===== config.mk =====
export PLATFORM = asap7
export DESIGN_NAME = adc_acq_sequencer_flat
export DESIGN_NICKNAME = d
export VERILOG_FILES = /design/src/rtl/adc_pkg.sv /design/src/rtl/adc_acq_sequencer_if.sv /design/src/rtl/adc_trig_timer.sv /design/src/rtl/adc_acq_sequencer.sv /design/src/flat_wrapper.sv
export SDC_FILE = /design/constraint.sdc
export NUM_CORES = 1
export LEC_CHECK = 0
export ABC_AREA = 1
export BUFFER_PORTS_ARGS = -buffer_cell BUFx2_ASAP7_75t_R
export CAP_MARGIN = 20
export CORE_MARGIN = 2
export CORE_UTILIZATION = 40
export CORNER = WC
export DETAILED_ROUTE_END_ITERATION = 10
export PLACE_DENSITY = 0.63
export SLEW_MARGIN = 20
export SYNTH_ARGS = -nofsm -noshare
export SYNTH_HDL_FRONTEND = slang
export SYNTH_SLANG_ARGS = --single-unit

===== constraint.sdc =====
# times in ps, capacitances in fF
create_clock -name aclk -period 1300 [get_ports aclk]
set_input_delay 260 -clock aclk [delete_from_list [all_inputs] [get_ports aclk]]
set_output_delay 260 -clock aclk [all_outputs]
set_load 1 [all_outputs]

===== src/rtl/adc_pkg.sv =====
// Shared definitions for the ADC acquisition sequencer slice.
// Holds the controller state encoding, default timing limits and the layout
// of the host register-access word forwarded to the SPI ADC interface block.
package adc_pkg;

    localparam int unsigned ADC_CNT_WIDTH  = 32;
    localparam int unsigned ADC_MIN_PERIOD = 16;

    // Register-access word layout
    localparam int unsigned REG_WORD_W    = 32;
    localparam int unsigned REG_WRITE_BIT = 23;
    localparam int unsigned REG_ADDR_MSB  = 22;
    localparam int unsigned REG_ADDR_LSB  = 8;
    localparam int unsigned REG_DATA_MSB  = 7;
    localparam int unsigned REG_DATA_LSB  = 0;

    typedef enum logic [1:0] {
        ST_IDLE  = 2'd0,
        ST_REG   = 2'd1,
        ST_ACQ   = 2'd2,
        ST_DRAIN = 2'd3
    } acq_state_e;

    typedef struct packed {
        logic [7:0]  rsvd;
        logic        write;
        logic [14:0] addr;
        logic [7:0]  data;
    } reg_word_t;

    // Word that takes the ADC out of register-access mode
    localparam reg_word_t REG_EXIT_WORD = '{rsvd: 8'h00, write: 1'b1, addr: 15'h7FFF, data: 8'h00};

endpackage


===== src/rtl/adc_acq_sequencer_if.sv =====
// AXI-Stream style register-word channel (tdata/tvalid/tready).
// master: drives tdata/tvalid, receives tready.
// slave : receives tdata/tvalid, drives tready.
interface adc_acq_sequencer_if;

    adc_pkg::reg_word_t tdata;
    logic               tvalid;
    logic               tready;

    modport master (output tdata, output tvalid, input tready);
    modport slave  (input tdata, input tvalid, output tready);

endinterface


===== src/rtl/adc_trig_timer.sv =====
// Conversion-trigger period timer.
// Ports: aclk/aresetn; load clears the counter so the next enabled cycle fires;
// en lets the counter run; period is the reload interval (>= 1);
// trigger is a registered one-cycle pulse, period cycles apart while enabled.
module adc_trig_timer #(
    parameter int unsigned CNT_WIDTH = 32
) (
    input  logic                 aclk,
    input  logic                 aresetn,
    input  logic                 load,
    input  logic                 en,
    input  logic [CNT_WIDTH-1:0] period,
    output logic                 trigger
);

    logic [CNT_WIDTH-1:0] cnt_q, cnt_d;
    logic                 trigger_q, trigger_d;

    // Down-counter: fire at zero and reload with period-1
    always_comb begin
        cnt_d     = cnt_q;
        trigger_d = 1'b0;
        if (load) begin
            cnt_d = '0;
        end else if (en) begin
            if (cnt_q == '0) begin
                trigger_d = 1'b1;
                cnt_d     = period - CNT_WIDTH'(1);
            end else begin
                cnt_d = cnt_q - CNT_WIDTH'(1);
            end
        end
    end

    always_ff @(posedge aclk or negedge aresetn) begin
        if (!aresetn) begin
            cnt_q     <= '0;
            trigger_q <= 1'b0;
        end else begin
            cnt_q     <= cnt_d;
            trigger_q <= trigger_d;
        end
    end

    assign trigger = trigger_q;

endmodule


===== src/rtl/adc_acq_sequencer.sv =====
// SPI ADC front-end sequencer.
// Issues conversion triggers at a programmed rate for a programmed number of
// samples, counts accepted samples on the monitored ADC output handshake,
// flags overruns, and forwards host register words to the ADC interface
// while no acquisition is running.
// Ports:
//   aclk, aresetn           clock, async active-low reset
//   start, stop             acquisition control pulses
//   cfg_period              trigger period (clamped to MIN_PERIOD), sampled at start
//   cfg_num_samples         samples per run, 0 = continuous, sampled at start
//   trigger                 conversion trigger pulse
//   s_axis_reg / m_axis_reg register word in from host / out to ADC interface
//   adc_tvalid, adc_tready  monitored ADC data handshake
//   busy, done, overrun     status
//   sample_count            samples accepted in current/last run
module adc_acq_sequencer
    import adc_pkg::*;
#(
    parameter int unsigned CNT_WIDTH  = ADC_CNT_WIDTH,
    parameter int unsigned MIN_PERIOD = ADC_MIN_PERIOD
) (
    input  logic                       aclk,
    input  logic                       aresetn,
    input  logic                       start,
    input  logic                       stop,
    input  logic [CNT_WIDTH-1:0]       cfg_period,
    input  logic [CNT_WIDTH-1:0]       cfg_num_samples,
    output logic                       trigger,
    adc_acq_sequencer_if.slave         s_axis_reg,
    adc_acq_sequencer_if.master        m_axis_reg,
    input  logic                       adc_tvalid,
    input  logic                       adc_tready,
    output logic                       busy,
    output logic                       done,
    output logic                       overrun,
    output logic [CNT_WIDTH-1:0]       sample_count
);

    localparam int unsigned TMO_WIDTH = CNT_WIDTH + 2;

    acq_state_e           state_q, state_d;
    logic [CNT_WIDTH-1:0] period_q, period_d;
    logic [CNT_WIDTH-1:0] num_q, num_d;
    logic [CNT_WIDTH-1:0] issued_q, issued_d;
    logic [CNT_WIDTH-1:0] sample_q, sample_d;
    logic [TMO_WIDTH-1:0] drain_cnt_q, drain_cnt_d;
    logic                 overrun_q, overrun_d;
    logic                 done_q, done_d;
    logic                 busy_q, busy_d;
    logic                 s_tready_q, s_tready_d;
    logic                 m_tvalid_q, m_tvalid_d;
    reg_word_t            m_tdata_q, m_tdata_d;

    logic                 timer_load;
    logic                 timer_en;
    logic                 sample_acc_c;
    logic [CNT_WIDTH-1:0] outstanding_c;
    logic [TMO_WIDTH-1:0] tmo_last_c;

    adc_trig_timer #(
        .CNT_WIDTH (CNT_WIDTH)
    ) u_trig_timer (
        .aclk    (aclk),
        .aresetn (aresetn),
        .load    (timer_load),
        .en      (timer_en),
        .period  (period_q),
        .trigger (trigger)
    );

    // Samples only count while a run is active (ACQ or DRAIN)
    assign sample_acc_c  = adc_tvalid && adc_tready && ((state_q == ST_ACQ) || (state_q == ST_DRAIN));
    assign outstanding_c = issued_q - sample_q;
    // Last DRAIN cycle before giving up: 4*period cycles after entry
    assign tmo_last_c    = {period_q, 2'b00} - TMO_WIDTH'(1);

    // Next-state and datapath
    always_comb begin
        state_d     = state_q;
        period_d    = period_q;
        num_d       = num_q;
        issued_d    = issued_q;
        sample_d    = sample_q;
        drain_cnt_d = drain_cnt_q;
        overrun_d   = overrun_q;
        done_d      = 1'b0;
        m_tvalid_d  = m_tvalid_q;
        m_tdata_d   = m_tdata_q;
        timer_load  = 1'b0;
        timer_en    = 1'b0;

        if (sample_acc_c) begin
            sample_d = sample_q + CNT_WIDTH'(1);
        end

        // The visible trigger pulse is the issue event
        if (trigger) begin
            issued_d = issued_q + CNT_WIDTH'(1);
            if (outstanding_c != '0) begin
                overrun_d = 1'b1;
            end
        end

        case (state_q)
            ST_IDLE: begin
                // Register handshake takes priority over start
                if (s_axis_reg.tvalid && s_tready_q) begin
                    m_tdata_d  = s_axis_reg.tdata;
                    m_tvalid_d = 1'b1;
                    state_d    = ST_REG;
                end else if (start) begin
                    period_d   = (cfg_period < CNT_WIDTH'(MIN_PERIOD)) ? CNT_WIDTH'(MIN_PERIOD) : cfg_period;
                    num_d      = cfg_num_samples;
                    sample_d   = '0;
                    issued_d   = '0;
                    overrun_d  = 1'b0;
                    timer_load = 1'b1;
                    state_d    = ST_ACQ;
                end
            end
            ST_REG: begin
                if (m_axis_reg.tready) begin
                    m_tvalid_d = 1'b0;
                    state_d    = ST_IDLE;
                end
            end
            ST_ACQ: begin
                timer_en = 1'b1;
                if (stop || ((num_q != '0) && (issued_d == num_q))) begin
                    drain_cnt_d = '0;
                    state_d     = ST_DRAIN;
                end
            end
            ST_DRAIN: begin
                // A trigger still on the wire has not been counted yet
                if (!trigger && (issued_q == sample_q)) begin
                    done_d  = 1'b1;
                    state_d = ST_IDLE;
                end else if (drain_cnt_q == tmo_last_c) begin
                    overrun_d = 1'b1;
                    done_d    = 1'b1;
                    state_d   = ST_IDLE;
                end else begin
                    drain_cnt_d = drain_cnt_q + TMO_WIDTH'(1);
                end
            end
            default: begin
                state_d = ST_IDLE;
            end
        endcase

        busy_d     = (state_d != ST_IDLE);
        s_tready_d = (state_d == ST_IDLE);
    end

    // State and output registers
    always_ff @(posedge aclk or negedge aresetn) begin
        if (!aresetn) begin
            state_q     <= ST_IDLE;
            period_q    <= CNT_WIDTH'(MIN_PERIOD);
            num_q       <= '0;
            issued_q    <= '0;
            sample_q    <= '0;
            drain_cnt_q <= '0;
            overrun_q   <= 1'b0;
            done_q      <= 1'b0;
            busy_q      <= 1'b0;
            s_tready_q  <= 1'b0;
            m_tvalid_q  <= 1'b0;
            m_tdata_q   <= '0;
        end else begin
            state_q     <= state_d;
            period_q    <= period_d;
            num_q       <= num_d;
            issued_q    <= issued_d;
            sample_q    <= sample_d;
            drain_cnt_q <= drain_cnt_d;
            overrun_q   <= overrun_d;
            done_q      <= done_d;
            busy_q      <= busy_d;
            s_tready_q  <= s_tready_d;
            m_tvalid_q  <= m_tvalid_d;
            m_tdata_q   <= m_tdata_d;
        end
    end

    assign s_axis_reg.tready = s_tready_q;
    assign m_axis_reg.tvalid = m_tvalid_q;
    assign m_axis_reg.tdata  = m_tdata_q;
    assign busy              = busy_q;
    assign done              = done_q;
    assign overrun           = overrun_q;
    assign sample_count      = sample_q;

endmodule


===== src/flat_wrapper.sv =====
// flat-port wrapper written by rule: the top's interface ports become plain ports
module adc_acq_sequencer_flat import adc_pkg::*;
#(
    parameter int unsigned CNT_WIDTH  = ADC_CNT_WIDTH,
    parameter int unsigned MIN_PERIOD = ADC_MIN_PERIOD
)
  (aclk, aresetn, start, stop, cfg_period, cfg_num_samples, trigger, adc_tvalid, adc_tready, busy, done, overrun, sample_count, s_axis_reg_tdata, s_axis_reg_tvalid, s_axis_reg_tready, m_axis_reg_tdata, m_axis_reg_tvalid, m_axis_reg_tready);
  adc_acq_sequencer_if s_axis_reg_i ();
  adc_acq_sequencer_if m_axis_reg_i ();
  input  logic aclk;
  input  logic aresetn;
  input  logic start;
  input  logic stop;
  input  logic [CNT_WIDTH-1:0] cfg_period;
  input  logic [CNT_WIDTH-1:0] cfg_num_samples;
  output logic trigger;
  input  logic adc_tvalid;
  input  logic adc_tready;
  output logic busy;
  output logic done;
  output logic overrun;
  output logic [CNT_WIDTH-1:0] sample_count;
  input wire logic [$bits(s_axis_reg_i.tdata)-1:0] s_axis_reg_tdata;
  input wire logic [$bits(s_axis_reg_i.tvalid)-1:0] s_axis_reg_tvalid;
  output wire logic [$bits(s_axis_reg_i.tready)-1:0] s_axis_reg_tready;
  output wire logic [$bits(m_axis_reg_i.tdata)-1:0] m_axis_reg_tdata;
  output wire logic [$bits(m_axis_reg_i.tvalid)-1:0] m_axis_reg_tvalid;
  input wire logic [$bits(m_axis_reg_i.tready)-1:0] m_axis_reg_tready;
  assign s_axis_reg_i.tdata = s_axis_reg_tdata;
  assign s_axis_reg_i.tvalid = s_axis_reg_tvalid;
  assign s_axis_reg_tready = s_axis_reg_i.tready;
  assign m_axis_reg_tdata = m_axis_reg_i.tdata;
  assign m_axis_reg_tvalid = m_axis_reg_i.tvalid;
  assign m_axis_reg_i.tready = m_axis_reg_tready;
  adc_acq_sequencer #(.CNT_WIDTH(CNT_WIDTH), .MIN_PERIOD(MIN_PERIOD)) u_core (.aclk(aclk), .aresetn(aresetn), .start(start), .stop(stop), .cfg_period(cfg_period), .cfg_num_samples(cfg_num_samples), .trigger(trigger), .s_axis_reg(s_axis_reg_i), .m_axis_reg(m_axis_reg_i), .adc_tvalid(adc_tvalid), .adc_tready(adc_tready), .busy(busy), .done(done), .overrun(overrun), .sample_count(sample_count));
endmodule

===== asap7_excerpts/config.mk =====
# Excerpt of asap7/config.mk
# A value set with ?= is a default, which the design's own settings replace.
export DONT_USE_CELLS          = *x1p*_ASAP7* *xp*_ASAP7*
export DONT_USE_CELLS          += SDF* ICG*
export IO_PLACER_H             ?= M4
export IO_PLACER_V             ?= M5
export MIN_ROUTING_LAYER       ?= M2
export MIN_CLK_ROUTING_LAYER   ?= M4
export MAX_ROUTING_LAYER       ?= M7

===== asap7_excerpts/tech.lef =====
# Excerpt of asap7/lef/asap7_tech_1x_201209.lef
LAYER M1
  TYPE ROUTING ;
  DIRECTION VERTICAL ;
  PITCH 0.036 ;
  WIDTH 0.018 ;
END M1
LAYER M2
  TYPE ROUTING ;
  DIRECTION HORIZONTAL ;
  WIDTH 0.018 ;
  PITCH 0.045 0.036 ;
END M2
LAYER M3
  TYPE ROUTING ;
  DIRECTION VERTICAL ;
  PITCH 0.036 ;
  WIDTH 0.018 ;
END M3
LAYER M4
  TYPE ROUTING ;
  DIRECTION HORIZONTAL ;
  PITCH 0.048 ;
  WIDTH 0.024 ;
END M4
LAYER M5
  TYPE ROUTING ;
  DIRECTION VERTICAL ;
  PITCH 0.048 ;
  WIDTH 0.024 ;
END M5
LAYER M6
  TYPE ROUTING ;
  DIRECTION HORIZONTAL ;
  PITCH 0.064 ;
  WIDTH 0.032 ;
END M6
LAYER M7
  TYPE ROUTING ;
  DIRECTION VERTICAL ;
  PITCH 0.064 ;
  WIDTH 0.032 ;
  TYPE ROUTING ;
  DIRECTION VERTICAL ;
END M7
# Excerpt of asap7/lef/asap7sc7p5t_28_R_1x_220121a.lef
SITE asap7sc7p5t
  CLASS CORE ;
  SIZE 0.054 BY 0.270 ;
END asap7sc7p5t

===== asap7_excerpts/setRC.tcl =====
# Excerpt of asap7/setRC.tcl
# Resistance in kohm and capacitance in fF, per um of wire. Final timing uses extracted values instead.
set_layer_rc -layer M2 -resistance 4.62311E-02 -capacitance 1.84542E-01
set_layer_rc -layer M3 -resistance 3.63251E-02 -capacitance 1.53955E-01
set_layer_rc -layer M4 -resistance 2.03083E-02 -capacitance 1.89434E-01
set_layer_rc -layer M5 -resistance 1.93005E-02 -capacitance 1.71593E-01
set_layer_rc -layer M6 -resistance 1.18619E-02 -capacitance 1.76146E-01
set_layer_rc -layer M7 -resistance 1.25311E-02 -capacitance 1.47030E-01
set_wire_rc -signal -resistance 3.23151E-02 -capacitance 1.73323E-01
set_wire_rc -clock -resistance 5.13971E-02 -capacitance 1.44549E-01

===== asap7_excerpts/cells.lib =====
/* An excerpt, not the whole library; the values are those that the flow read. It holds, for a
   selection of cell families, the type with the most instances after synthesis. It also covers part
   of the worst setup path after synthesis. Some of that path's arcs have their delay table, with
   only the index points near the path's slews and loads. The other tables are samples, cut to their
   first index points. All files have the units and conditions of the first. Everything else is left
   out. */
/* asap7/lib/NLDM/asap7sc7p5t_AO_RVT_SS_nldm_211120.lib.gz */
library (asap7sc7p5t_AO_RVT_SS_nldm_211120) {
  delay_model : table_lookup;
  capacitive_load_unit (1,ff);
  leakage_power_unit : "1pW";
  time_unit : "1ps";
  voltage_unit : "1V";
  nom_temperature : 100;
  nom_voltage : 0.63;
  operating_conditions (PVT_0P63V_100C) {
    process : 1;
    temperature : 100;
    voltage : 0.63;
  }
  lu_table_template (delay_template_7x7_x1) {
    variable_1 : input_net_transition;
    variable_2 : total_output_net_capacitance;
  }
  cell (AOI21x1_ASAP7_75t_R) {
    area : 0.11664;
    pin (Y) {
      direction : output;
      function : "(!A1 * !B) + (!A2 * !B)";
      max_capacitance : 23.04;
      timing () {
        related_pin : "A2";
        timing_sense : negative_unate;
        timing_type : combinational;
        cell_rise (delay_template_7x7_x1) {
          index_1 ("10, 20");
          index_2 ("1.44, 2.88");
          values ( \
            "20.8773, 30.0598", \
            "23.4439, 32.6812" \
          );
        }
      }
    }
    pin (A1) {
      direction : input;
      capacitance : 1.02945;
    }
    pin (A2) {
      direction : input;
      capacitance : 0.885352;
    }
    pin (B) {
      direction : input;
      capacitance : 1.06635;
    }
  }
}
/* asap7/lib/NLDM/asap7sc7p5t_INVBUF_RVT_SS_nldm_220122.lib.gz */
library (asap7sc7p5t_INVBUF_RVT_SS_nldm_211120) {
  cell (INVx1_ASAP7_75t_R) {
    area : 0.04374;
    leakage_power () {
      value : 707.158;
    }
    pin (Y) {
      direction : output;
      function : "!A";
      max_capacitance : 46.08;
    }
    pin (A) {
      direction : input;
      capacitance : 0.578766;
    }
  }
}
/* asap7/lib/NLDM/asap7sc7p5t_OA_RVT_SS_nldm_211120.lib.gz */
library (asap7sc7p5t_OA_RVT_SS_nldm_211120) {
  lu_table_template (delay_template_7x7_x1) {
    variable_1 : input_net_transition;
    variable_2 : total_output_net_capacitance;
  }
  cell (OAI21x1_ASAP7_75t_R) {
    area : 0.11664;
    pin (Y) {
      direction : output;
      function : "(!A1 * !A2) + (!B)";
      max_capacitance : 46.08;
      timing () {
        related_pin : "A1";
        timing_sense : negative_unate;
        timing_type : combinational;
        cell_rise (delay_template_7x7_x1) {
          index_1 ("20, 40");
          index_2 ("1.44, 2.88, 5.76");
          values ( \
            "24.2141, 33.5061, 51.8059", \
            "30.4295, 39.6214, 58.0573" \
          );
        }
      }
    }
    pin (A1) {
      direction : input;
      capacitance : 1.02824;
    }
    pin (A2) {
      direction : input;
      capacitance : 0.874367;
    }
    pin (B) {
      direction : input;
      capacitance : 1.16756;
    }
  }
}
/* asap7/lib/NLDM/asap7sc7p5t_SEQ_RVT_SS_nldm_220123.lib */
library (asap7sc7p5t_SEQ_RVT_SS_nldm_220123) {
  lu_table_template (delay_template_7x7) {
    variable_1 : input_net_transition;
    variable_2 : total_output_net_capacitance;
  }
  power_lut_template (passive_power_template_7x1) {
    variable_1 : input_transition_time;
  }
  cell (DFFASRHQNx1_ASAP7_75t_R) {
    area : 0.37908;
    leakage_power () {
      value : 4004.39;
    }
    pin (QN) {
      direction : output;
      function : "IQN";
      max_capacitance : 46.08;
      timing () {
        related_pin : "CLK";
        timing_sense : non_unate;
        timing_type : rising_edge;
        cell_rise (delay_template_7x7) {
          index_1 ("5, 10, 20");
          index_2 ("1.44, 2.88, 5.76");
          values ( \
            "83.5419, 97.0244, 119.339", \
            "85.3986, 98.8772, 121.191", \
            "89.1247, 102.605, 124.919" \
          );
        }
      }
    }
    pin (CLK) {
      direction : input;
      capacitance : 0.433982;
      internal_power () {
        when : "(!D * !RESETN * !SETN * !QN)";
        rise_power (passive_power_template_7x1) {
          index_1 ("5, 10, 20");
          values ( \
            "0.212268, 0.210696, 0.208206" \
          );
        }
      }
    }
    pin (D) {
      direction : input;
      capacitance : 0.527811;
    }
    pin (RESETN) {
      direction : input;
      capacitance : 0.704025;
    }
    pin (SETN) {
      direction : input;
      capacitance : 1.02641;
    }
    ff (IQN,IQNN) {
      clear : "!SETN";
      clocked_on : "CLK";
      next_state : "!D";
      preset : "!RESETN";
    }
  }
}
/* asap7/lib/NLDM/asap7sc7p5t_SIMPLE_RVT_SS_nldm_211120.lib.gz */
library (asap7sc7p5t_SIMPLE_RVT_SS_nldm_211120) {
  lu_table_template (delay_template_7x7_x1) {
    variable_1 : input_net_transition;
    variable_2 : total_output_net_capacitance;
  }
  cell (NAND2x2_ASAP7_75t_R) {
    area : 0.1458;
    pin (Y) {
      direction : output;
      function : "(!A) + (!B)";
      max_capacitance : 92.16;
      timing () {
        related_pin : "B";
        timing_sense : negative_unate;
        timing_type : combinational;
        cell_rise (delay_template_7x7_x1) {
          index_1 ("10, 20, 40");
          index_2 ("1.44, 2.88, 5.76");
          values ( \
            "14.2328, 19.1879, 28.5666", \
            "17.7064, 22.496, 32.0957", \
            "23.2688, 29.5775, 39.4848" \
          );
        }
      }
    }
    pin (A) {
      direction : input;
      capacitance : 1.79122;
    }
    pin (B) {
      direction : input;
      capacitance : 1.91095;
    }
  }
  cell (NOR2x1_ASAP7_75t_R) {
    area : 0.08748;
    leakage_power () {
      value : 1352.53;
    }
    pin (Y) {
      direction : output;
      function : "(!A * !B)";
      max_capacitance : 46.08;
    }
    pin (A) {
      direction : input;
      capacitance : 0.940205;
    }
    pin (B) {
      direction : input;
      capacitance : 0.955654;
    }
  }
  cell (NOR2x2_ASAP7_75t_R) {
    area : 0.1458;
    pin (Y) {
      direction : output;
      function : "(!A * !B)";
      max_capacitance : 92.16;
      timing () {
        related_pin : "A";
        timing_sense : negative_unate;
        timing_type : combinational;
        cell_fall (delay_template_7x7_x1) {
          index_1 ("40, 80");
          index_2 ("1.44, 2.88");
          values ( \
            "23.4837, 28.217", \
            "32.3433, 38.6908" \
          );
        }
      }
    }
    pin (A) {
      direction : input;
      capacitance : 1.81013;
    }
    pin (B) {
      direction : input;
      capacitance : 1.92722;
    }
  }
}

# [Word-level counts from Yosys, hierarchy flattened]
# Cells that the tools add are included.
[classes] eq_ne=11 bitwise=1 reduce_logical=21 shift=0 n_lt_le_gt_ge=1 div_mod_pow=0 mul=0 add_sub_neg=7 muxes=43
[op_table] cell="$mux W32" count=12
[op_table] cell="$mux W34" count=3
[op_table] cell="$pmux W34 S2" count=1
[op_table] cell="$add A32 B1 Y32 const B" count=2
[op_table] cell="$eq A32 B32 Y1" count=2
[op_table] cell="$reduce_bool A32 Y1" count=2
[op_table] cell="$sub A32 B1 Y32 const B" count=2
[op_table] cell="$add A34 B1 Y34 const B" count=1
[op_table] cell="$eq A34 B34 Y1" count=1
[op_table] cell="$sub A34 B1 Y34 const B" count=1
[op_table] cell="$logic_not A32 Y1" count=1
[op_table] cell="$lt A32 B5 Y1 const B" count=1
[op_table] cell="$sub A32 B32 Y32" count=1
[op_table] cell="$mux W1" count=18
[op_table] cell="$mux W2" count=6
[op_table] cell="$ne A2 B2 Y1 const B" count=4
[op_table] cell="$pmux W2 S4" count=1
[op_table] cell="$reduce_bool A2 Y1" count=4
[op_table] cell="$reduce_and A3 Y1" count=2
[op_table] cell="$logic_and A1 B1 Y1" count=5
[op_table] cell="$eq A2 B2 Y1 const B" count=2
[op_table] cell="$logic_not A2 Y1" count=2
[op_table] cell="$pmux W1 S2" count=2
[op_table] cell="$reduce_and A4 Y1" count=1
[op_table] cell="6 further kinds" count=7
[word_totals] ff_bits=234 latch_bits=0 out_inout_bits=70 input_bits=104 ram_bits=0 mem_count=0 romBits=0

# [Depth between registers and ports, before layout]
[depth] ltp_word=8 ltp_mapped=19

# [Modules after synthesis]
# Synthesis repeated with hierarchy kept, for this count alone.
[hier_totals] hier_cells=2076 area_unflattened_um2=263.577
[modules_own_cells] module="adc_acq_sequencer" seq_area_each_um2=76.195 instances=1 cells_per_inst=1684 area_each_um2=217.198
[modules_own_cells] module="adc_trig_timer" seq_area_each_um2=12.510 instances=1 cells_per_inst=392 area_each_um2=46.379

# [Worst setup path after synthesis]
# Ideal clock, no wire load.
[synth_path] path_type="register to register" from="reg u_core.issued_q[6]" to="reg u_core.drain_cnt_q[18]" t_arrival_ps=650.7 setup_ps=40.3 slack_ps=609.0 n_path_buf=1 path_stages_with_launch=18 path_cell_list="DFFASRHQNx1 -> NOR2x2 -> NAND2x1 -> NOR2x2 -> NAND2x2 -> NOR2x2 -> NAND2x2 -> NOR2x2 -> XOR2x2 -> NOR2x1 -> OAI21x1 -> NOR2x1 -> NAND2x1 -> NOR2x1 -> AOI21x1 -> OAI21x1 -> BUFx6f -> OAI21x1"
[synth_between] elab_chain_cells=7
[synth_lines] element="start: declaration" line_no="adc_acq_sequencer.sv:44" text="logic [CNT_WIDTH-1:0] issued_q, issued_d;"
[synth_lines] element="start signal: assignment" line_no="adc_acq_sequencer.sv:175" text="issued_q <= issued_d;"
[synth_lines] element="$add A32 B1 Y32" line_no="adc_acq_sequencer.sv:98" text="issued_d = issued_q + CNT_WIDTH'(1);"
[synth_lines] element="$mux W32" line_no="adc_acq_sequencer.sv:97" text="if (trigger) begin"
[synth_lines] element="$eq A32 B32 Y1" line_no="adc_acq_sequencer.sv:129" text="if (stop || ((num_q != '0) && (issued_d == num_q))) begin"
[synth_lines] element="$logic_and A1 B1 Y1" line_no="adc_acq_sequencer.sv:129"
[synth_lines] element="$logic_or A1 B1 Y1" line_no="adc_acq_sequencer.sv:129"
[synth_lines] element="$ne A2 B2 Y1 (no line)"
[synth_lines] element="$reduce_and A4 Y1 (no line) *"
[synth_lines] element="end signal: assignment" line_no="adc_acq_sequencer.sv:177" text="drain_cnt_q <= drain_cnt_d;"
[synth_lines] element="end: declaration" line_no="adc_acq_sequencer.sv:46" text="logic [TMO_WIDTH-1:0] drain_cnt_q, drain_cnt_d;"
# Every way passes the cells marked *; elsewhere a longest branch is shown, timed or not.
# A chain may end at the register's enable or synchronous reset.

# [Worst setup path after layout]
[layout_path] from="reg u_core.period_q[0]" to="reg u_core.drain_cnt_q[7]"
[layout_between] elab_chain_cells=4
[layout_lines] element="start: declaration" line_no="adc_acq_sequencer.sv:42" text="logic [CNT_WIDTH-1:0] period_q, period_d;"
[layout_lines] element="start signal: assignment" line_no="adc_acq_sequencer.sv:160" text="period_q <= CNT_WIDTH'(MIN_PERIOD);"
[layout_lines] element="start signal: assignment" line_no="adc_acq_sequencer.sv:173" text="period_q <= period_d;"
[layout_lines] element="$sub A34 B1 Y34" line_no="adc_acq_sequencer.sv:75" text="assign tmo_last_c = {period_q, 2'b00} - TMO_WIDTH'(1);"
[layout_lines] element="$eq A34 B34 Y1" line_no="adc_acq_sequencer.sv:139" text="end else if (drain_cnt_q == tmo_last_c) begin"
[layout_lines] element="$ne A2 B2 Y1 (no line)"
[layout_lines] element="$reduce_and A4 Y1 (no line)"
# Every way passes these cells.

# [Cells and area after synthesis, for the excerpt's cell types]
[synth_cell_usage] lib_cell="NOR2x1" count=259 area_um2=22.657
[synth_cell_usage] lib_cell="DFFASRHQNx1" count=234 area_um2=88.705
[synth_cell_usage] lib_cell="INVx1" count=226 area_um2=9.885
[synth_cell_usage] lib_cell="OAI21x1" count=93 area_um2=10.848
[synth_cell_usage] lib_cell="AOI21x1" count=44 area_um2=5.132
[synth_cell_usage] lib_cell="NOR2x2" count=8 area_um2=1.166
[synth_cell_usage] lib_cell="NAND2x2" count=7 area_um2=1.021
[synth_cell_usage] lib_cell="types not in the excerpt (30)" count=863 area_um2=93.210
[synth_cell_usage] lib_cell="total" count=1734 area_um2=232.624

# [Cell delays on the worst setup path before layout]
# Ideal clock, no wire load.
[synth_launch] path_type="register to register" launch_clk_at_ps=0.0
[synth_path_arcs] lib_cell="DFFASRHQNx1" pins="CLK to QN" edge_in_out="rise to rise" input_transition_ps=0.0 fanout=4 output_load_fF=4.76 cell_delay_ps=109.7 out_arrival_ps=109.7
[synth_path_arcs] lib_cell="NOR2x2" pins="B to Y" edge_in_out="rise to fall" input_transition_ps=87.4 fanout=3 output_load_fF=3.55 cell_delay_ps=39.3 out_arrival_ps=149.0
[synth_path_arcs] lib_cell="NAND2x1" pins="A to Y" edge_in_out="fall to rise" input_transition_ps=39.8 fanout=2 output_load_fF=2.34 cell_delay_ps=38.4 out_arrival_ps=187.4
[synth_path_arcs] lib_cell="NOR2x2" pins="A to Y" edge_in_out="rise to fall" input_transition_ps=47.9 fanout=2 output_load_fF=2.83 cell_delay_ps=30.1 out_arrival_ps=217.6
[synth_path_arcs] lib_cell="NAND2x2" pins="B to Y" edge_in_out="fall to rise" input_transition_ps=29.8 fanout=3 output_load_fF=3.44 cell_delay_ps=27.8 out_arrival_ps=245.4
[synth_path_arcs] lib_cell="NOR2x2" pins="B to Y" edge_in_out="rise to fall" input_transition_ps=35.5 fanout=5 output_load_fF=5.18 cell_delay_ps=30.8 out_arrival_ps=276.2
[synth_path_arcs] lib_cell="NAND2x2" pins="B to Y" edge_in_out="fall to rise" input_transition_ps=34.3 fanout=5 output_load_fF=5.06 cell_delay_ps=35.0 out_arrival_ps=311.2
[synth_path_arcs] lib_cell="NOR2x2" pins="B to Y" edge_in_out="rise to fall" input_transition_ps=46.7 fanout=3 output_load_fF=2.75 cell_delay_ps=27.0 out_arrival_ps=338.3
[synth_path_arcs] lib_cell="XOR2x2" pins="A to Y" edge_in_out="fall to rise" input_transition_ps=37.4 fanout=3 output_load_fF=2.83 cell_delay_ps=63.6 out_arrival_ps=401.9
[synth_path_arcs] lib_cell="NOR2x1" pins="B to Y" edge_in_out="rise to fall" input_transition_ps=29.8 fanout=1 output_load_fF=1.02 cell_delay_ps=19.9 out_arrival_ps=421.7
[synth_path_arcs] lib_cell="OAI21x1" pins="A1 to Y" edge_in_out="fall to rise" input_transition_ps=31.1 fanout=2 output_load_fF=2.02 cell_delay_ps=31.4 out_arrival_ps=453.1
[synth_path_arcs] lib_cell="NOR2x1" pins="A to Y" edge_in_out="rise to fall" input_transition_ps=43.5 fanout=1 output_load_fF=0.92 cell_delay_ps=25.8 out_arrival_ps=478.9
[synth_path_arcs] lib_cell="NAND2x1" pins="B to Y" edge_in_out="fall to rise" input_transition_ps=24.5 fanout=1 output_load_fF=0.91 cell_delay_ps=20.2 out_arrival_ps=499.1
[synth_path_arcs] lib_cell="NOR2x1" pins="A to Y" edge_in_out="rise to fall" input_transition_ps=24.7 fanout=1 output_load_fF=0.88 cell_delay_ps=19.8 out_arrival_ps=518.9
[synth_path_arcs] lib_cell="AOI21x1" pins="A2 to Y" edge_in_out="fall to rise" input_transition_ps=19.5 fanout=2 output_load_fF=1.75 cell_delay_ps=25.3 out_arrival_ps=544.1
[synth_path_arcs] lib_cell="OAI21x1" pins="A2 to Y" edge_in_out="rise to fall" input_transition_ps=36.4 fanout=5 output_load_fF=5.46 cell_delay_ps=40.3 out_arrival_ps=584.4
[synth_path_arcs] lib_cell="BUFx6f" pins="A to Y" edge_in_out="fall to fall" input_transition_ps=62.4 fanout=10 output_load_fF=8.72 cell_delay_ps=47.9 out_arrival_ps=632.3
[synth_path_arcs] lib_cell="OAI21x1" pins="A2 to Y" edge_in_out="fall to rise" input_transition_ps=23.6 fanout=1 output_load_fF=0.53 cell_delay_ps=18.4 out_arrival_ps=650.7
[synth_capture] t_arrival_ps=650.7 required_ps=1259.7 slack_ps=609.0

==> impl_results.md <==
- Count of filler cells inserted in the layout: ~3000
- Cell area after placement: 257.1 sq um
- Post-synthesis share of cell area spent on and, or, nand and nor gates: 0.2901
- Areal power density over the cells: ~1300 nW/um^2
- Total via count after detailed routing: ~16000
- Startpoint type of the worst setup path: register
- Net total in the final layout: 2218
- Setup Fix Bufs, Post-CTS: 0
- Sum of net half-perimeters after detailed placement: 4.173 mm
- Main combinational cell family by area after synthesis: simple AND/OR/NAND/NOR gates
- Wirelength per Cell: about 2.3 um
- CTS tree: done
- Slowest-stage cell, CP: DFFASRHQNx1
- Number of warnings printed during yosys synthesis: 1
- Initial Utilization: 0.4074
- Top cell types by occurrence after synthesis: NOR2x1 (259), DFFASRHQNx1 (234), INVx1 (226), NAND2x1 (171), AO21x1 (128)
- Leading area contributor after synthesis: DFFASRHQNx1
- Antenna Nets Post-Route: 0
- Vertical extent of the die: around 28 um
- H-tree depth: 1
- Deepest clock path buffer count: 3
- Fmax: 1121 MHz
- Cells along the critical path: AND4x1, NAND2x2, NOR2x1, AND3x1, AOI21x1, INVx1, NAND2x1, NAND3x1, INVx1, NAND3x1, OAI21x1, NOR2x2, BUFx2, NAND2x1, OAI21x1
- Sequential cell area in the final layout: slightly below 90 sq um
- Count leader, synth: NOR2x1
- Most instantiated flip-flop cell in the synthesis netlist: DFFASRHQNx1
- Yosys top cell area share: 0.3813
- Number of violations reported at the end of detailed-routing iteration 0: 460
- Number of top-level pins: roughly 170
- Overall die width: 28.12 um
- Number of register bits inferred by synthesis: roughly 230
- Transition time at the pin with the least slew margin: about 250 ps
- CP required: ~1400 ps
- Wire length of the first global-routing pass: approximately 8.1 mm
- # hold bufs at CTS: 0
- Worst-case clock skew: 11.20 ps
- Clock slew seen by the registers of the worst setup and hold paths: 22 ps
- Synthesized area per cell: between 0.1 and 0.15 sq um
- Hold violation count in the final report: 0
- Fraction of layout cells with a size suffix above 1: 0.2369
- Number of different library cells in the post-synthesis netlist: 37
- Number of global-route vias before repair: roughly 15000
- Synthesized instance count: 1734
- Total overflow reported by the global router: 0
- Type of the most critical hold path: reg -> reg
- Kind of end point of the critical path: register
- Crit-path leading delay family: simple AND/OR/NAND/NOR gates
- Post-Layout Inst Area: between 200 and 300 sq um
- Cell area after synthesis: between 200 and 250 sq um
- Number of max-cap violations: 0
- Post-synthesis sequential area ratio: 0.3813
- Clock period minus final worst setup slack: 891.9 ps
- Outcome: finished, final reports clean
- Share of async-settable or async-resettable flops after synthesis: 1.000
- TNS Setup: 0 ps
- Count of clock tree sinks: roughly 230
- Clock buffers created by TritonCTS: 16
- Category of the critical setup timing path: reg -> reg
- Number of max-slew violations in the final report: 0
- Buffers plus inverters on the worst setup path: 3
- Highest cell delay on the worst timing path: about 120 ps
- Final setup fails: 0
- Pin count of the biggest net entering global routing: 77
- Xor/xnor cell area share of the yosys netlist: 0.09589
- Peak supply drop: between 0.0006 and 0.0007 V
- Number of gates resized after cts: 0
- Placeable core region: 571.0 sq um
- Synthesis-to-layout area growth: 13.37%
- Total die area: slightly below 800 sq um
- Final critical-path share of the clock period: 0.6861
- Multi-input logic area: ~130 sq um
- Critical path data arrival time: approximately 1000 ps
- Antenna Cells: 0
- First-pass iteration count of the detailed router: 4
- FP Rows: between 80 and 90
- Clk Tree Root Cell: BUFx8
- Via-per-instance ratio: 6.955
- IO buf count: 173
- Unrepaired setup endpoints after global routing: false
- Maximum fanout along the worst path: 19
- Top cells by area in the synthesized netlist: DFFASRHQNx1 (38%), NOR2x1 (9.7%), NAND2x1 (6.4%), XOR2x2 (6.1%), AO21x1 (4.8%)
- Relative slew slack: 0.2299
- GR Util All Layers: 0.07848
- Reported leakage power: approximately 2.7 uW
- Adder-cell share of the synthesized area: 0
- DRC viols: 0
- Weighted congestion reported at the end of routability-driven placement: a little over 0.6
- Aggregate routed wire length: approximately 5.3 mm
- Share of the synthesized area in compound gates (AO/OA/AOI/OAI): 0.1668
- Clk Latency, worst-skew pair: about 120 ps
[power breakdown]
group	total (uW)	internal (uW)	switching, uW
clock network	136	75.1	60.5
registers	154	141	12.3
logic	65.1	31.3	31.8
total	355	248	105
[layer usage]
metal / up-vias / share of wire / wire length [um] / GRT usage
M5: 0 / 0.026 / 137 / 0.01423
M4: 101 / 0.095 / 505 / 0.02155
M6: 0 / 0 / 0 / 0
M1: 6099 / - / - / -
M2: 9038 / 0.42 / 2206 / 0.1940
M7: - / 0 / 0 / 0
M3: 751 / 0.46 / 2461 / 0.1531
[worst register-to-register path: stages, from the launching register on]
cell and delay (ps):
DFFASRHQNx1 125, AND4x1 114, NAND2x2 49, NOR2x1 50, AND3x1 57, AOI21x1 18, INVx1 28, NAND2x1 24
NAND3x1 33, INVx1 24, NAND3x1 33, OAI21x1 29, NOR2x2 86, BUFx2 121, NAND2x1 43, OAI21x1 18
[placed cells by master, fill, tap and decap left out, drive strengths merged]
cell	count
NOR2	267
INV	235
DFFASRHQN	234
TIEHI	234
BUF	212
NAND2	178
AO21	128
OAI21	93
XOR2	89
AND3	85
OA21	60
AND2	60
XNOR2	50
AOI21	44
NAND3	39
OAI22	30
AND4	21
OR3	15
NOR3	13
OR4	12
AND5	11
OA211	3
OR2	3
AOI211	3
OR5	2
AOI22	1
AO32	1
[area by class of cell]
cell class / count / share of cell area
multi-input cells: 1208 / 0.4876
flip-flops and latches: 234 / 0.3364
repair buffers: 189 / 0.05517
inverters: 231 / 0.03881
tie cells: 234 / 0.03881
clock buffers: 23 / 0.02245
well taps: 176 / 0.01946
clock inverters: 4 / 0.001327
[metrics by stage]
stage               worst slack [ps]  std cells    util  hold slack, ps  power (uW)
finish                         408.1       2299  0.4619           82.76       354.9
global route                   363.2       2299  0.4619           84.61       367.7
CTS                            407.5       2297  0.4613           83.22       357.3
detailed placement             413.9       2270  0.4503           83.49       221.6
global placement               423.8       2268  0.4497           82.07       220.9
floorplan                      609.0       1967       -           79.21       203.5
[worst paths after layout]
check	start	endpoint	slack [ps]	cells past startpoint
max	u_core.period_q[0]	u_core.drain_cnt_q[7]	408	15
min	u_core.drain_cnt_q[2]	u_core.drain_cnt_q[2]	83	1
max reg2reg	u_core.period_q[0]	u_core.drain_cnt_q[7]	408	15
min reg2reg	u_core.drain_cnt_q[2]	u_core.drain_cnt_q[2]	83	1
max in group asynchronous	aresetn	u_core.num_q[8]	895	4
min in group asynchronous	aresetn	u_core.u_trig_timer.cnt_q[24]	158	1
[state kept, by name, indices dropped and copies added (netlist names), 2 cells and up]
name / flops
u_core.drain_cnt_q: 34
u_core.issued_q: 32
u_core.m_axis_reg.tdata: 32
u_core.num_q: 32
u_core.period_q: 32
u_core.sample_count: 32
u_core.state_q: 2
u_core.u_trig_timer.cnt_q: 32
[kinds of logic after synthesis]
group | after synthesis
buffers and inverters | 291
AND/OR/NAND/NOR | 706
flip-flops | 234
other | 1
AO/OA/AOI/OAI | 363
XOR/XNOR | 139
No activity file was read; power rests on OpenSTA's default activity.
